## src/rtl/sha1_digest_capture.sv

```systemverilog
// -----------------------------------------------------------------------------
// sha1_digest_capture
//
// Consumes the SHA-1 round pipeline's A output stream. On each end-of-block
// strobe it rebuilds the 160-bit digest from the recent history of A, adds the
// SHA-1 initial hash values, and pushes the result into a small output FIFO
// with a valid/ready handshake.
//
// Optional feature macro: SHA1_CAPTURE_COMPARE_EN
//   When defined, the target/mask ports exist and only digests whose word a
//   satisfies ((a ^ target) & mask) == 0 are enqueued (out_match=1 for them).
//   When undefined, every digest is enqueued and out_match is tied 0.
//
// Parameters:
//   FIFO_DEPTH   output FIFO entries (power of two, >= 2)
//
// Ports:
//   clk          clock, all logic on the rising edge
//   reset        synchronous active-high reset
//   A            round pipeline output, one round result per cycle
//   last_in      high on the cycle A holds the round-80 result
//   target/mask  compare value and mask for digest word a (macro only)
//   out_digest   FIFO head {a,b,c,d,e}, a in [159:128]; 0 when empty
//   out_match    compare result for the FIFO head
//   out_valid    FIFO head valid
//   out_ready    consumer accepts the head when high with out_valid
//   spacing_err  sticky: strobes arrived fewer than 5 cycles apart
//   overflow     sticky: a digest was dropped on a full FIFO
//   digest_count digests enqueued, wrapping
//   drop_count   digests dropped, saturating at 0xFFFF
// -----------------------------------------------------------------------------
module sha1_digest_capture #(
  parameter int FIFO_DEPTH = 2
) (
  input  logic         clk,
  input  logic         reset,
  input  logic [31:0]  A,
  input  logic         last_in,
`ifdef SHA1_CAPTURE_COMPARE_EN
  input  logic [31:0]  target,
  input  logic [31:0]  mask,
`endif
  output logic [159:0] out_digest,
  output logic         out_match,
  output logic         out_valid,
  input  logic         out_ready,
  output logic         spacing_err,
  output logic         overflow,
  output logic [31:0]  digest_count,
  output logic [15:0]  drop_count
);

  localparam int          AW      = $clog2(FIFO_DEPTH);
  localparam logic [AW:0] DEPTH_L = (AW + 1)'(FIFO_DEPTH);

  // ---------------------------------------------------------------------------
  // History. The live input A is the newest of the five values (A80), so only
  // four registered slots are needed: r_hist[0]=A79 ... r_hist[3]=A76 on the
  // strobe cycle.
  // ---------------------------------------------------------------------------
  logic [31:0] r_hist [0:3];

  always_ff @(posedge clk) begin
    if (reset) begin
      for (int i = 0; i < 4; i++) r_hist[i] <= '0;
    end else begin
      r_hist[0] <= A;
      for (int i = 1; i < 4; i++) r_hist[i] <= r_hist[i-1];
    end
  end

  // Words c, d and e come from A78..A76, which the round function has already
  // rotated by 30 when it shifted them into C/D/E.
  logic [31:0] w_rot [1:3];
  genvar gi;
  generate
    for (gi = 1; gi < 4; gi++) begin : g_rot
      assign w_rot[gi] = {r_hist[gi][1:0], r_hist[gi][31:2]};
    end
  endgenerate

  logic [31:0] w_a, w_b, w_c, w_d, w_e;
  assign w_a = A          + 32'h6745_2301;
  assign w_b = r_hist[0]  + 32'hEFCD_AB89;
  assign w_c = w_rot[1]   + 32'h98BA_DCFE;
  assign w_d = w_rot[2]   + 32'h1032_5476;
  assign w_e = w_rot[3]   + 32'hC3D2_E1F0;

  // ---------------------------------------------------------------------------
  // Digest stage
  // ---------------------------------------------------------------------------
  logic [159:0] r_digest;
  logic         r_dv;
  logic         w_pass;

`ifdef SHA1_CAPTURE_COMPARE_EN
  logic r_match;
  logic w_match;
  assign w_match = (((w_a ^ target) & mask) == 32'h0);
  assign w_pass  = r_match;
`else
  assign w_pass  = 1'b1;
`endif

  always_ff @(posedge clk) begin
    if (reset) begin
      r_dv     <= 1'b0;
      r_digest <= '0;
`ifdef SHA1_CAPTURE_COMPARE_EN
      r_match  <= 1'b0;
`endif
    end else begin
      r_dv <= last_in;
      if (last_in) begin
        r_digest <= {w_a, w_b, w_c, w_d, w_e};
`ifdef SHA1_CAPTURE_COMPARE_EN
        r_match  <= w_match;
`endif
      end
    end
  end

  // ---------------------------------------------------------------------------
  // Output FIFO. Pointers carry one extra bit so full and empty differ.
  // ---------------------------------------------------------------------------
  logic [159:0] r_mem [0:FIFO_DEPTH-1];
  logic [AW:0]  r_wr_ptr, r_rd_ptr;
  logic [AW:0]  w_count;
  logic         w_empty, w_full, w_pop, w_push_req, w_push, w_drop;

  assign w_count    = r_wr_ptr - r_rd_ptr;
  assign w_empty    = (w_count == '0);
  assign w_full     = (w_count == DEPTH_L);
  assign w_pop      = !w_empty && out_ready;
  assign w_push_req = r_dv && w_pass;
  // A pop on the same edge frees the slot, so a full FIFO still accepts.
  assign w_push     = w_push_req && (!w_full || w_pop);
  assign w_drop     = w_push_req && w_full && !w_pop;

  // Storage has no reset; the pointers alone define what is valid.
  always_ff @(posedge clk) begin
    if (!reset && w_push) r_mem[r_wr_ptr[AW-1:0]] <= r_digest;
  end

  always_ff @(posedge clk) begin
    if (reset) begin
      r_wr_ptr <= '0;
      r_rd_ptr <= '0;
    end else begin
      if (w_push) r_wr_ptr <= r_wr_ptr + 1'b1;
      if (w_pop)  r_rd_ptr <= r_rd_ptr + 1'b1;
    end
  end

  assign out_valid  = !w_empty;
  // Forced to zero when empty so stale storage never shows on the port.
  assign out_digest = w_empty ? '0 : r_mem[r_rd_ptr[AW-1:0]];

`ifdef SHA1_CAPTURE_COMPARE_EN
  // Only matching digests are ever stored, so every valid head matched.
  assign out_match = out_valid;
`else
  assign out_match = 1'b0;
`endif

  // ---------------------------------------------------------------------------
  // Strobe spacing. r_gap = cycles since the previous strobe, saturating at 7;
  // 0 means no strobe seen since reset, so the first strobe is never flagged.
  // ---------------------------------------------------------------------------
  logic [2:0] r_gap;
  logic       r_spacing_err;

  always_ff @(posedge clk) begin
    if (reset) begin
      r_gap         <= 3'd0;
      r_spacing_err <= 1'b0;
    end else if (last_in) begin
      if ((r_gap != 3'd0) && (r_gap < 3'd5)) r_spacing_err <= 1'b1;
      r_gap <= 3'd1;
    end else if ((r_gap != 3'd0) && (r_gap != 3'd7)) begin
      r_gap <= r_gap + 3'd1;
    end
  end

  assign spacing_err = r_spacing_err;

  // ---------------------------------------------------------------------------
  // Statistics
  // ---------------------------------------------------------------------------
  logic        r_overflow;
  logic [31:0] r_digest_count;
  logic [15:0] r_drop_count;

  always_ff @(posedge clk) begin
    if (reset) begin
      r_overflow     <= 1'b0;
      r_digest_count <= '0;
      r_drop_count   <= '0;
    end else begin
      if (w_push) r_digest_count <= r_digest_count + 32'd1;
      if (w_drop) begin
        r_overflow <= 1'b1;
        if (r_drop_count != 16'hFFFF) r_drop_count <= r_drop_count + 16'd1;
      end
    end
  end

  assign overflow     = r_overflow;
  assign digest_count = r_digest_count;
  assign drop_count   = r_drop_count;

endmodule

```

## config.mk

```make
export PLATFORM = ihp-sg13g2
export DESIGN_NAME = sha1_digest_capture
export DESIGN_NICKNAME = d
export VERILOG_FILES = /design/src/rtl/sha1_digest_capture.sv
export SDC_FILE = /design/constraint.sdc
export NUM_CORES = 1
export LEC_CHECK = 0
export ABC_AREA = 1
export BUFFER_PORTS_ARGS = -buffer_cell sg13g2_buf_2
export CAP_MARGIN = 15
export CORE_MARGIN = 20
export CORE_UTILIZATION = 53
export CTS_CLUSTER_SIZE = 8
export DETAILED_ROUTE_END_ITERATION = 8
export GPL_ROUTABILITY_DRIVEN = 0
export PLACE_DENSITY = 0.78
export SKIP_CTS_REPAIR_TIMING = 1
export SKIP_LAST_GASP = 1
export SYNTH_ARGS = -nofsm -noshare
export SYNTH_HDL_FRONTEND = slang
export SYNTH_SLANG_ARGS = --single-unit
```

## constraint.sdc

```tcl
create_clock -name clk -period 2 [get_ports clk]
set_input_delay 0.3 -clock clk [delete_from_list [all_inputs] [get_ports clk]]
set_output_delay 0.3 -clock clk [all_outputs]
set_load 0.005 [all_outputs]
```

## ihp-sg13g2_excerpts/config.mk

```make
# Excerpt of ihp-sg13g2/config.mk
# The design's config.mk overrides what is set with ?=.
export DONT_USE_CELLS += \
sg13g2_lgcp_1 \
sg13g2_sighold \
sg13g2_slgcp_1 \
sg13g2_dfrbp_2
export MIN_ROUTING_LAYER    ?= Metal2
export MAX_ROUTING_LAYER    ?= Metal5
```

## ihp-sg13g2_excerpts/tech.lef

```lef
# Excerpt of ihp-sg13g2/lef/sg13g2_tech.lef
LAYER Metal2
  TYPE ROUTING ;
  DIRECTION VERTICAL ;
  PITCH 0.48 ;
  WIDTH 0.20 ;
END Metal2
LAYER Metal3
  TYPE ROUTING ;
  DIRECTION HORIZONTAL ;
  PITCH 0.42 ;
  WIDTH 0.20 ;
END Metal3
LAYER Metal4
  TYPE ROUTING ;
  DIRECTION VERTICAL ;
  PITCH 0.48 ;
  WIDTH 0.20 ;
END Metal4
LAYER Metal5
  TYPE ROUTING ;
  DIRECTION HORIZONTAL ;
  PITCH 0.42 ;
  WIDTH 0.20 ;
END Metal5
# Excerpt of ihp-sg13g2/lef/sg13g2_stdcell.lef
SITE CoreSite
  CLASS CORE ;
  SIZE 0.48 BY 3.78 ;
END CoreSite
```

## ihp-sg13g2_excerpts/setRC.tcl

```tcl
# Excerpt of ihp-sg13g2/setRC.tcl
# kohm/um and pF/um, for estimates until the routed wires are extracted.
set_layer_rc -layer Metal2 -resistance 2.53519E-03 -capacitance 1.69121E-04
set_layer_rc -layer Metal3 -resistance 1.54329E-03 -capacitance 1.82832E-04
set_layer_rc -layer Metal4 -resistance 6.31424E-04 -capacitance 1.66454E-04
set_layer_rc -layer Metal5 -resistance 6.84051E-04 -capacitance 8.57431E-05
set_wire_rc -signal -resistance 2.07259E-03 -capacitance 1.73072E-04
set_wire_rc -clock -resistance 2.48603E-03 -capacitance 1.44812E-04
```

## ihp-sg13g2_excerpts/cells.lib

```liberty
/* An excerpt, not the whole library; the values are those that the flow read. Cells: for some kinds
   of gate, the type with the most total area after synthesis of the first run. Some cells of the
   worst setup path after synthesis of the first run are included. Delay tables are given for some
   arcs of that path. Further tables are examples, with their first few index points only.
   Everything else is left out. */
/* ihp-sg13g2/lib/sg13g2_stdcell_typ_1p20V_25C.lib */
library (sg13g2_stdcell_typ_1p20V_25C) {
  delay_model : table_lookup;
  capacitive_load_unit (1,pf);
  leakage_power_unit : "1pW";
  time_unit : "1ns";
  voltage_unit : "1V";
  nom_temperature : 25;
  nom_voltage : 1.2;
  operating_conditions (sg13g2_stdcell_typ_1p20V_25C) {
    process : 1;
    temperature : 25;
    voltage : 1.2;
  }
  lu_table_template (TIMING_DELAY_7x7ds1) {
    variable_1 : input_net_transition;
    variable_2 : total_output_net_capacitance;
  }
  power_lut_template (passive_POWER_7x1ds1) {
    variable_1 : input_transition_time;
  }
  cell (sg13g2_dfrbpq_1) {
    area : 48.9888;
    cell_leakage_power : 510.516;
    pin (Q) {
      direction : "output";
      function : "IQ";
    }
    pin (CLK) {
      direction : "input";
      capacitance : 0.00276968;
      rise_capacitance : 0.00296935;
      fall_capacitance : 0.00253673;
      internal_power () {
        rise_power (passive_POWER_7x1ds1) {
          index_1 ("0.0186, 0.0966, 0.174");
          values ( \
            "0.0110468, 0.0106605, 0.0106869" \
          );
        }
      }
    }
    pin (D) {
      direction : "input";
      capacitance : 0.00141962;
      rise_capacitance : 0.00140953;
      fall_capacitance : 0.00142972;
    }
    pin (RESET_B) {
      direction : "input";
      capacitance : 0.00508666;
      rise_capacitance : 0.00509659;
      fall_capacitance : 0.00507838;
    }
    ff (IQ,IQN) {
      clear : "RESET_B'";
      clocked_on : "CLK";
      next_state : "D";
    }
  }
  cell (sg13g2_nand2_1) {
    area : 7.2576;
    cell_leakage_power : 81.2456;
    pin (Y) {
      direction : "output";
      function : "!(A*B)";
      timing () {
        related_pin : "A";
        timing_sense : negative_unate;
        timing_type : combinational;
        cell_fall (TIMING_DELAY_7x7ds1) {
          index_1 ("0.0186, 0.0966, 0.174, 0.3294, 0.6408, 1.263, 2.5074");
          index_2 ("0.001, 0.0234, 0.039, 0.0648, 0.108, 0.18, 0.3");
          values ( \
            "0.0301493, 0.124142, 0.187883, 0.29313, 0.469409, 0.762919, 1.25192", \
            "0.0529312, 0.165599, 0.230177, 0.335584, 0.511926, 0.805905, 1.2946", \
            "0.0657727, 0.201198, 0.27019, 0.377409, 0.55381, 0.84744, 1.33675", \
            "0.083334, 0.257155, 0.338092, 0.455491, 0.636576, 0.930417, 1.41947", \
            "0.108238, 0.339725, 0.442995, 0.58445, 0.789091, 1.09727, 1.58804", \
            "0.142924, 0.458353, 0.594399, 0.778627, 1.03151, 1.38982, 1.91688", \
            "0.191579, 0.617376, 0.80621, 1.05328, 1.38733, 1.84044, 2.47157" \
          );
        }
      }
    }
    pin (A) {
      direction : "input";
      capacitance : 0.00288593;
      rise_capacitance : 0.00292764;
      fall_capacitance : 0.00284422;
    }
    pin (B) {
      direction : "input";
      capacitance : 0.00297812;
      rise_capacitance : 0.00309603;
      fall_capacitance : 0.0028602;
    }
  }
  cell (sg13g2_nor2_1) {
    area : 7.2576;
    cell_leakage_power : 82.9235;
    pin (Y) {
      direction : "output";
      function : "!(A+B)";
    }
    pin (A) {
      direction : "input";
      capacitance : 0.00304068;
      rise_capacitance : 0.00301218;
      fall_capacitance : 0.00306918;
    }
    pin (B) {
      direction : "input";
      capacitance : 0.00291906;
      rise_capacitance : 0.00299277;
      fall_capacitance : 0.00284534;
    }
  }
  cell (sg13g2_nor2_2) {
    area : 10.8864;
    pin (Y) {
      direction : "output";
      function : "!(A+B)";
      timing () {
        related_pin : "B";
        timing_sense : negative_unate;
        timing_type : combinational;
        cell_rise (TIMING_DELAY_7x7ds1) {
          index_1 ("0.0186, 0.0966, 0.174, 0.3294, 0.6408, 1.263, 2.5074");
          index_2 ("0.001, 0.0234, 0.039, 0.0648, 0.108, 0.18, 0.3");
          values ( \
            "0.0310609, 0.0993172, 0.144975, 0.219761, 0.344584, 0.552478, 0.899323", \
            "0.0515849, 0.133242, 0.179925, 0.255235, 0.380412, 0.588677, 0.935714", \
            "0.062146, 0.161613, 0.212425, 0.289809, 0.415365, 0.623506, 0.970105", \
            "0.0767924, 0.204997, 0.266687, 0.354271, 0.486423, 0.696637, 1.04305", \
            "0.0960221, 0.26652, 0.346924, 0.456857, 0.612191, 0.839146, 1.19266", \
            "0.121341, 0.34647, 0.454533, 0.599503, 0.797765, 1.07213, 1.46405", \
            "0.153764, 0.45101, 0.594452, 0.790402, 1.05603, 1.41106, 1.90204" \
          );
        }
      }
    }
    pin (A) {
      direction : "input";
      capacitance : 0.00580332;
      rise_capacitance : 0.0057576;
      fall_capacitance : 0.00584904;
    }
    pin (B) {
      direction : "input";
      capacitance : 0.00560432;
      rise_capacitance : 0.00575112;
      fall_capacitance : 0.00545751;
    }
  }
  cell (sg13g2_o21ai_1) {
    area : 9.072;
    cell_leakage_power : 126.64;
    pin (Y) {
      direction : "output";
      function : "!((A1+A2)*B1)";
    }
    pin (A1) {
      direction : "input";
      capacitance : 0.00337155;
      rise_capacitance : 0.00346418;
      fall_capacitance : 0.00327892;
    }
    pin (A2) {
      direction : "input";
      capacitance : 0.0033406;
      rise_capacitance : 0.00352754;
      fall_capacitance : 0.00315366;
    }
    pin (B1) {
      direction : "input";
      capacitance : 0.00320963;
      rise_capacitance : 0.00329962;
      fall_capacitance : 0.00311964;
    }
  }
}
```

Cells and area after synthesis of the first run, for the excerpt's cell types

Cells by type:

| cell             | count | area (um2) |
|---|---|---|
| dfrbpq_1         | 667   | 32675.5 |
| o21ai_1          | 528   | 4790.0 |
| nand2_1          | 521   | 3781.2 |
| nor2_1           | 401   | 2910.3 |
| nor2_2           | 7     | 76.2 |
| other types (30) | 1233  | 10079.0 |
| total            | 3357  | 54312.2 |

Worst setup path after synthesis of the first run, arc by arc

Ideal clock, no wire load.

Kind: input -> register
Arrival at the input port: 0.3000 ns

Arcs:

| cell     | pins    | edge in and out | slew at the input (ns) | fanout | output load (pF) | arc delay (ns) | arrival at the output (ns) |
|---|---|---|---|---|---|---|---|
| nand2_1  | B -> Y  | rise -> fall    | 0.0000                 | 3      | 0.0086           | 0.0596         | 0.3596 |
| nor2_1   | B -> Y  | fall -> rise    | 0.0575                 | 2      | 0.0086           | 0.0939         | 0.4535 |
| nand2_2  | A -> Y  | rise -> fall    | 0.0943                 | 3      | 0.0086           | 0.0679         | 0.5214 |
| nor2_1   | B -> Y  | fall -> rise    | 0.0508                 | 2      | 0.0086           | 0.0916         | 0.6130 |
| nand2_2  | A -> Y  | rise -> fall    | 0.0933                 | 3      | 0.0086           | 0.0676         | 0.6806 |
| nor2_1   | B -> Y  | fall -> rise    | 0.0506                 | 2      | 0.0086           | 0.0915         | 0.7721 |
| nand2_2  | A -> Y  | rise -> fall    | 0.0932                 | 4      | 0.0138           | 0.0814         | 0.8535 |
| nand3_1  | A -> Y  | fall -> rise    | 0.0645                 | 1      | 0.0087           | 0.0654         | 0.9189 |
| buf_8    | A -> X  | rise -> rise    | 0.0566                 | 5      | 0.0133           | 0.0792         | 0.9981 |
| nand4_1  | A -> Y  | rise -> fall    | 0.0221                 | 1      | 0.0036           | 0.0787         | 1.0768 |
| buf_4    | A -> X  | fall -> fall    | 0.0779                 | 4      | 0.0138           | 0.0998         | 1.1766 |
| nor2_2   | B -> Y  | fall -> rise    | 0.0276                 | 2      | 0.0060           | 0.0489         | 1.2255 |
| nor3_1   | C -> Y  | rise -> fall    | 0.0485                 | 3      | 0.0090           | 0.0536         | 1.2790 |
| nor2_1   | B -> Y  | fall -> rise    | 0.0502                 | 1      | 0.0029           | 0.0565         | 1.3355 |
| inv_1    | A -> Y  | rise -> fall    | 0.0490                 | 3      | 0.0112           | 0.0559         | 1.3914 |
| nor2_2   | B -> Y  | fall -> rise    | 0.0453                 | 3      | 0.0088           | 0.0633         | 1.4547 |
| nand3_1  | A -> Y  | rise -> fall    | 0.0582                 | 3      | 0.0086           | 0.1050         | 1.5597 |
| nand2_1  | A -> Y  | fall -> rise    | 0.0992                 | 3      | 0.0089           | 0.0747         | 1.6344 |
| nand2b_1 | B -> Y  | rise -> fall    | 0.0606                 | 1      | 0.0036           | 0.0619         | 1.6963 |
| buf_4    | A -> X  | fall -> fall    | 0.0397                 | 5      | 0.0164           | 0.0833         | 1.7796 |
| nand2_1  | A -> Y  | fall -> rise    | 0.0283                 | 1      | 0.0029           | 0.0311         | 1.8107 |
| nand2_1  | A -> Y  | rise -> fall    | 0.0291                 | 1      | 0.0028           | 0.0412         | 1.8519 |
| nand2_1  | A -> Y  | fall -> rise    | 0.0309                 | 1      | 0.0029           | 0.0318         | 1.8837 |
| nand2_1  | A -> Y  | rise -> fall    | 0.0367                 | 1      | 0.0031           | 0.0448         | 1.9285 |
| o21ai_1  | B1 -> Y | fall -> rise    | 0.0362                 | 1      | 0.0014           | 0.0331         | 1.9616 |

Arrival time: 1.9616 ns
Required time: 1.8699 ns
Setup slack: -0.0916 ns

==> results.cfg, run 1 <==
[detailed_routing]
vias = 23930
viasPerCell = 5.24
route.antenna.remaining_nets = 0
totalWireLength_um = 105000
wl_per_cell_um = 22.9
post-route-drc-count = 0
firstDrtPassIters = 5
drt-initial-drc-count = 1190

[clock_tree]
clkTransAtPathRegs_ns = 0.02
cts_max_path_buffers = 3
insertion_delay_ns = 0.35
htree_levels = 4
cts_tree = built
root_buffer = buf_16
cts_sinks = 667
cts_buffers = 101

[synthesis]
seq_area_frac_synth_pct = 60.2
ys_warn_count = 1
synth_top_area_cell = dfrbpq_1
synth_area_per_cell_um2 = 16.2
yosys_register_bits = 667
synth_cells = 3357
synth_top_area_share_pct = 60.2
ys_types = 35
netlist_top_cells_area = dfrbpq_1 (60%), o21ai_1 (8.8%), nand2_1 (7.0%), nor2_1 (5.4%), inv_1 (3.6%)
synthesis.area_um2 = 54300
synthFlopType = dfrbpq_1

[timing]
finalClockSkew_ns = 0.0204
drv_fanout = 1
max_slew_margin_pct = 90.6
fin_crit_sh_pct = 102
setup_tns_ns = -0.0689
whs_ns = 0.138
finalWorstSetupSlack_ns = -0.0355
final_max_slew_viol_count = 0
tightest_slew_ns = 0.236
min_period_ns = 2.04
finalSetupViolations = 2
max_freq_ghz = 0.491
hold_violations = 0
rsz0062_at_grt = yes

[placed_design]
dpl.hpwl_um = 82000
port_buffers = 246

[finish]
nFillCells = 4732
drive_gt1_share_pct = 11.2
nets = 4589
final_common_cell = tiehi
antenna_cells = 0
final_cell_mix = tiehi (667), dfrbpq_1 (664), o21ai_1 (528)
area_growth_pct = 25.5

[critical_path]
ff2ff_path_depth = 18
crit_top_cell = nor3_2
crit_arrival_ns = 2.26
cp-start-kind = register
worstPathMaxFanout = 3
crit_required_ns = 2.22
worstSetupEndpointType = register
slowest_stage = dfrbpq_2
cp_cell_sequence = inv_4 > nor3_2 > nand2_2 > nor2b_2 > nand2_2 > nor3_2 > nand4_1 > nor3_2 > nand4_1 > nor2b_2 > nand2_2 > nor2b_2 > nand3_1 > nor3_2 > nand3_1 > buf_1 > nand2_1 > a21oi_1
critPathMaxStageDelay_ns = 0.20
critical_path_class = reg2reg

[run_status]
status = complete, but fails checks
violations = max-fanout violations, negative setup slack

[global_routing]
grt_pass1_wl_um = 160000
antenna_found_initial = 0
grt_pass1_vias = 23699
globalRouteTotalUtil_pct = 10.3
grt_max_degree = 17
overflow = 0

[flow_run]
max_cap_violations = 0

[floorplanning]
ioPinCount = 248
die_h_um = 360
core_region_area_um2 = 100000
taps = 0
start_util_pct = 54.2
die_width_um = 360
die_area_um2 = 130000
core.rowCount = 83

[min_path]
holdCritPathClass = in2reg
hold_path_depth = 3

[power]
leakagePower_nw = 2430
vdd_drop_max_mv = 10.6
powerDensity_nw_per_um2 = 507
==> routing by layer <==
layer | wire, um | up-vias | track usage, % | share of wire, %
Metal5 | 32 | - | 0 | 0.031
Metal4 | 3220 | 6 | 0.145 | 3.1
Metal3 | 43900 | 498 | 15.9 | 42
Metal2 | 57600 | 10452 | 26.1 | 55
Metal1 | - | 12974 | - | -
==> cell usage after synthesis, drive strengths merged (12+ instances only) <==
master	number
inv	369
nand3	113
xnor2	17
nor3	59
nor2	408
o21ai	528
a21oi	191
nand4	13
nor2b	196
dfrbpq	667
a21o	12
nand2	543
nand2b	16
buf	202
==> cells by family after synthesis <==
family / share of synthesized area (%)
AND/OR/NAND/NOR: 20.1
AO/OA/AOI/OAI: 12.3
flip-flops: 60.2
buffers and inverters: 6.96
XOR/XNOR: 0.481
other: 0.0267
==> layout make-up <==
type / instances / area, um^2 / share of cell area [%]
inverter: 369 / 2050 / 3.00
tie: 668 / 4850 / 7.11
timing repair buffer: 629 / 5430 / 7.97
sequential: 667 / 32700 / 47.9
multi-input combinational: 2117 / 18000 / 26.4
clock buffer: 114 / 5170 / 7.58
==> critical path, delay by kind of cell (launching register included) <==
| kind | cells | cell delay [ns] |
|---|---|---|
| buf+inv | 2 | 0.13 |
| flops | 1 | 0.20 |
| compound gates | 1 | 0.03 |
| simple gates | 15 | 1.54 |
==> state kept, by name, summed over array words and instances, names as in the netlist, 2 cells and up, named ones only <==
name / cells
r_mem: 320
r_rd_ptr: 2
r_hist: 128
drop_count: 16
r_wr_ptr: 2
r_digest: 160
r_gap: 3
digest_count: 32
==> stage by stage <==
step / total power [mW] / std cells / instance area (um^2) / worst slack (ns) / util [%]
2_1_floorplan: 21.4 / 4023 / 59200 / 0.00369 / -
5_1_grt: 35.5 / 4564 / 68200 / -0.211 / 68.0
6_report: 34.6 / 4564 / 68200 / -0.0355 / 68.0
4_1_cts: 34.6 / 4524 / 67700 / -0.154 / 67.5
3_3_place_gp: 22.3 / 4409 / 62500 / -0.0163 / 62.4
3_5_place_dp: 22.4 / 4410 / 62600 / -0.110 / 62.4
==> worst paths after layout <==
kind,startpoint,end,slack (ns)
max,digest_count[0]$_SDFFE_PP0P_,digest_count[30]$_SDFFE_PP0P_,-0.04
min,A[7],r_hist[0][7]$_SDFF_PP0_,0.14
max reg2reg,digest_count[0]$_SDFFE_PP0P_,digest_count[30]$_SDFFE_PP0P_,-0.04
min reg2reg,r_mem[1][80]$_DFFE_PP_,r_mem[1][80]$_DFFE_PP_,0.28
==> where the power goes <==
part | total [mW] | internal, mW | switching, mW
Combinational | 2.48 | 0.932 | 1.55
Sequential | 19.8 | 19.5 | 0.342
Clock | 12.2 | 8.26 | 3.98
No activity file was read; power rests on OpenSTA's default activity.
==> inputs of run 2 (changes only) <==
--- a/config.mk
+++ b/config.mk
@@ -8,11 +8,13 @@
 export ABC_AREA = 1
 export BUFFER_PORTS_ARGS = -buffer_cell sg13g2_buf_2
 export CAP_MARGIN = 15
+export CORE_ASPECT_RATIO = 0.5
 export CORE_MARGIN = 20
 export CORE_UTILIZATION = 53
 export CTS_CLUSTER_SIZE = 8
 export DETAILED_ROUTE_END_ITERATION = 8
 export GPL_ROUTABILITY_DRIVEN = 0
+export HOLD_SLACK_MARGIN = 0.1
 export PLACE_DENSITY = 0.78
 export SKIP_CTS_REPAIR_TIMING = 1
 export SKIP_LAST_GASP = 1
==> results.cfg, run 2 (synthesis results as in run 1) <==
[run_status]
violations = max-fanout violations, negative setup slack
status = complete, but fails checks

[finish]
final_cell_mix = tiehi (667), dfrbpq_1 (657), o21ai_1 (528)
drive_gt1_share_pct = 12.0
largest_reg_flops = 320
final_common_cell = tiehi
antenna_cells = 0
area_growth_pct = 26.2
nets = 4627

[timing]
finalSetupViolations = 8
drv_fanout = 1
final_max_slew_viol_count = 0
rsz0062_at_grt = yes
max_freq_ghz = 0.466
finalWorstSetupSlack_ns = -0.147
max_slew_margin_pct = 88.9
fin_crit_sh_pct = 107
min_period_ns = 2.15
finalClockSkew_ns = 0.0136
hold_violations = 0
tightest_slew_ns = 0.277

[floorplanning]
die_area_um2 = 131000
core_region_area_um2 = 101000
start_util_pct = 53.9
taps = 0
core.rowCount = 59
die_h_um = 266
ioPinCount = 248
die_width_um = 493

[power]
vdd_drop_max_mv = 8.35
powerDensity_nw_per_um2 = 505
leakagePower_nw = 2450
p_total_mw = 34.6

[critical_path]
cp_cell_sequence = inv_2 > nor3_2 > nand2_2 > nor2b_2 > nand2_2 > nor3_2 > nand4_1 > nor3_2 > nand4_1 > nor2b_2 > nand2_2 > nor2b_2 > nand3_1 > nor3_2 > nand3_1 > nand2_1 > nand2_2 > nor2_2
cp-start-kind = register
r2r-start = digest_count[2]$_SDFFE_PP0P_
crit_required_ns = 2.21
worstPathMaxFanout = 3
crit_start = digest_count[2]$_SDFFE_PP0P_
crit_arrival_ns = 2.36
critical_path_class = reg2reg
path_delay_family = simple AND/OR/NAND/NOR gates
critPathMaxStageDelay_ns = 0.19
slowest_stage = dfrbpq_2
worstSetupEndpointType = register
cp.buffers_inverters = 1

[detailed_routing]
wl_per_cell_um = 23.0
route.antenna.remaining_nets = 0
firstDrtPassIters = 5
post-route-drc-count = 0
vias = 24186
drt-initial-drc-count = 1201
viasPerCell = 5.26
totalWireLength_um = 106000

[clock_tree]
insertion_delay_ns = 0.34
cts_buffers = 101
cts_sinks = 667
clkTransAtPathRegs_ns = 0.03
cts_max_path_buffers = 3
cts_tree = built
htree_levels = 4
root_buffer = buf_16

[global_routing]
grt_pass1_wl_um = 162000
grt_pass1_vias = 24349
globalRouteTotalUtil_pct = 10.1
overflow = 0
grt_max_degree = 17
antenna_found_initial = 0

[placed_design]
dpl.hpwl_um = 81200
pre_cts_ws_ns = -0.236
port_buffers = 246

[min_path]
hold_start = A[9]
holdCritPathClass = in2reg

[flow_run]
max_cap_violations = 0
[run 2: worst paths after layout]
| path | endpoint | slack (ns) | cells past startpoint |
|---|---|---|---|
| max | digest_count[31]$_SDFFE_PP0P_ | -0.15 | 18 |
| min | r_hist[0][9]$_SDFF_PP0_ | 0.15 | 3 |
| max reg2reg | digest_count[31]$_SDFFE_PP0P_ | -0.15 | 18 |
| min reg2reg | r_digest[3]$_SDFFE_PP0P_ | 0.27 | 2 |
[run 2: metrics by stage]
step / std cells / util, % / TNS (ns) / instance area [um^2] / hold slack, ns
floorplan: 4023 / - / 0 / 59200 / 0.251
global placement: 4429 / 62.0 / -1.05 / 62500 / 0.273
detailed placement: 4429 / 62.0 / -1.58 / 62500 / 0.272
CTS: 4543 / 67.1 / -0.242 / 67700 / 0.0887
global route: 4602 / 68.0 / -4.21 / 68600 / 0.112
finish: 4602 / 68.0 / -0.588 / 68600 / 0.148
[run 2: area by class of cell]
| cell class | instances | area, um^2 |
|---|---|---|
| Fill cell | 4710 | 32300 |
| Clock buffer | 114 | 5170 |
| Multi-Input combinational cell | 2117 | 18200 |
| Timing Repair Buffer | 667 | 5610 |
| Inverter | 369 | 2060 |
| Tie cell | 668 | 4850 |
| Sequential cell | 667 | 32700 |
[run 2: layer usage]
metal   part of all wire [%]  wire length [um]  GRT usage (%)
Metal2                    56             59500           26.0
Metal3                    41             43400           15.6
Metal4                   2.8              2980         0.0552
Metal5                0.0038                 4              0
[run 2: power by group]
| group | internal, mW | switching [mW] | total (mW) |
|---|---|---|---|
| sequential | 19.5 | 0.343 | 19.8 |
| clock | 8.26 | 4.03 | 12.3 |
| combinational | 0.923 | 1.54 | 2.46 |
| total | 28.7 | 5.91 | 34.6 |
[run 2: tightest hold or removal path, delay by kind of cell]
family,cells,cell delay [ns]
buffers and inverters,2,0.11
AND/OR/NAND/NOR,1,0.04
==> inputs of run 3 (changes only) <==
--- a/config.mk
+++ b/config.mk
@@ -15,7 +15,7 @@
 export DETAILED_ROUTE_END_ITERATION = 8
 export GPL_ROUTABILITY_DRIVEN = 0
 export HOLD_SLACK_MARGIN = 0.1
-export PLACE_DENSITY = 0.78
+export PLACE_DENSITY = 0.79
 export SKIP_CTS_REPAIR_TIMING = 1
 export SKIP_LAST_GASP = 1
 export SYNTH_ARGS = -nofsm -noshare
==> results.cfg, run 3 (synthesis results as in run 1) <==
[floorplanning]
start_util_pct = 53.9
core.rowCount = 59
taps = 0
core_region_area_um2 = 101000
ioPinCount = 248
die_h_um = 266
die_area_um2 = 131000
die_width_um = 493

[detailed_routing]
vias = 24449
wl_metal3_um = 42500
viasPerCell = 5.30
firstDrtPassIters = 5
drt-initial-drc-count = 1170
route.antenna.remaining_nets = 0
metal2_length_um = 59600
post-route-drc-count = 0
wl_per_cell_um = 23.0
totalWireLength_um = 106000
highest_layer = Metal5
metal4WireLength_um = 3990

[critical_path]
critPathMaxStageDelay_ns = 0.20
ff2ff_path_depth = 23
cp-start-kind = register
crit_arrival_ns = 2.35
path_delay_family = buffers and inverters
worstSetupEndpointType = register
cp.buffers_inverters = 16
worst-path-stages = 23
rrSetupSlack_ns = -0.15
slowest_stage = dfrbpq_2
cp_cell_sequence = nor3_2 > nand2_2 > nor2_2 > nand3_1 > buf_1 > buf_1 > buf_1 > buf_1 > buf_1 > buf_1 > buf_1 > buf_1 > buf_1 > buf_1 > buf_1 > buf_1 > buf_1 > buf_1 > buf_1 > buf_1 > nand2_1 > nand3_1 > o21ai_1
worstPathMaxFanout = 5
critical_path_class = reg2reg
crit_top_cell = buf_1
crit_required_ns = 2.20

[clock_tree]
insertion_delay_ns = 0.33
cts_sinks = 667
cts_max_path_buffers = 3
root_buffer = buf_16
htree_levels = 4
cts_tree = built
cts_buffers = 101
clkTransAtPathRegs_ns = 0.03

[power]
leakagePower_nw = 2450
p_total_mw = 34.6
powerDensity_nw_per_um2 = 504
vdd_drop_max_mv = 27.9

[finish]
nFillCells = 4678
final_cell_mix = tiehi (667), dfrbpq_1 (655), o21ai_1 (528)
layout.cells.non_filler = 4615
antenna_cells = 0
final_common_cell = tiehi
nets = 4640
drive_gt1_share_pct = 12.2
area_growth_pct = 26.4
fin_util_pct = 68.1
largest_reg_flops = 320

[placed_design]
dpl.hpwl_um = 80700
dpl.cell_count = 4431
port_buffers = 246

[timing]
finalWorstSetupSlack_ns = -0.150
tightest_slew_ns = 0.351
fin_crit_sh_pct = 108
whs_ns = 0.148
setup_tns_ns = -1.27
hold_violations = 0
rsz0062_at_grt = yes
finalClockSkew_ns = 0.00924
min_period_ns = 2.15
final_max_slew_viol_count = 0
max_freq_ghz = 0.465
finalSetupViolations = 19
max_slew_margin_pct = 86.0
drv_fanout = 1

[min_path]
hold_path_depth = 3
holdCritPathClass = in2reg

[run_status]
violations = max-fanout violations, negative setup slack
status = complete, but fails checks

[global_routing]
antenna_found_initial = 0
grt_max_degree = 17
overflow = 0
globalRouteTotalUtil_pct = 10.1
grt_pass1_vias = 24195
grt_pass1_wl_um = 162000

[flow_run]
max_cap_violations = 0
run 3: changes by cell type in the layout (fill, tap and decap cells not counted), moves of 2 or more:
cell,before,now
nor2b_2,8,11
nand2_1,493,484
buf_1,364,377
nor2b_1,188,185
nor3_1,40,43
nor3_2,19,16
buf_2,283,281
dfrbpq_2,10,12
buf_8,9,12
dfrbpq_1,657,655
nand2_2,50,59
run 3: power breakdown:
part,total [mW],internal (mW),switching (mW)
combinational,2.48,0.933,1.54
clock,12.3,8.26,4.00
sequential,19.9,19.5,0.352
run 3: worst paths after layout:
kind,from,to
worst max register to register,r_hist[0][35]$_SDFF_PP0_,r_digest[72]$_SDFFE_PP0P_
worst min-delay path,A[12],r_hist[0][12]$_SDFF_PP0_
worst max-delay path,r_hist[0][35]$_SDFF_PP0_,r_digest[72]$_SDFFE_PP0P_
worst min register to register,r_hist[0][66]$_SDFF_PP0_,r_hist[0][98]$_SDFF_PP0_
run 3: worst reg2reg max path: stages, from the launching register on:
cell      delay (ns)
dfrbpq_2        0.20
nor3_2          0.13
nand2_2         0.07
nor2_2          0.13
nand3_1         0.16
buf_1           0.10
buf_1           0.06
buf_1           0.06
buf_1           0.07
buf_1           0.07
buf_1           0.07
buf_1           0.07
buf_1           0.06
buf_1           0.07
buf_1           0.07
buf_1           0.07
buf_1           0.07
buf_1           0.06
buf_1           0.07
buf_1           0.07
buf_1           0.08
nand2_1         0.05
nand3_1         0.11
o21ai_1         0.06
run 3: cell type report:
type,count,area [um^2],area share [%]
clock buffer,114,5170,7.53
tie,668,4850,7.06
inverter,369,2060,3.00
timing repair buffer,680,5710,8.32
multi-input combinational,2117,18200,26.5
sequential,667,32700,47.6
run 3: per-layer routing:
| layer | vias to the layer above | track usage, % |
|---|---|---|
| Metal1 | 13088 | - |
| Metal4 | 8 | 0.201 |
| Metal3 | 620 | 15.2 |
| Metal5 | - | 0 |
| Metal2 | 10733 | 26.3 |
run 3: through the flow:
| stage | setup WS [ns] | instance area, um^2 |
|---|---|---|
| 6_report | -0.150 | 68700 |
| 5_1_grt | -0.283 | 68700 |
| 4_1_cts | -0.104 | 67700 |
| 3_5_place_dp | -0.234 | 62600 |
| 3_3_place_gp | -0.154 | 62500 |
| 2_1_floorplan | 0.00369 | 59200 |
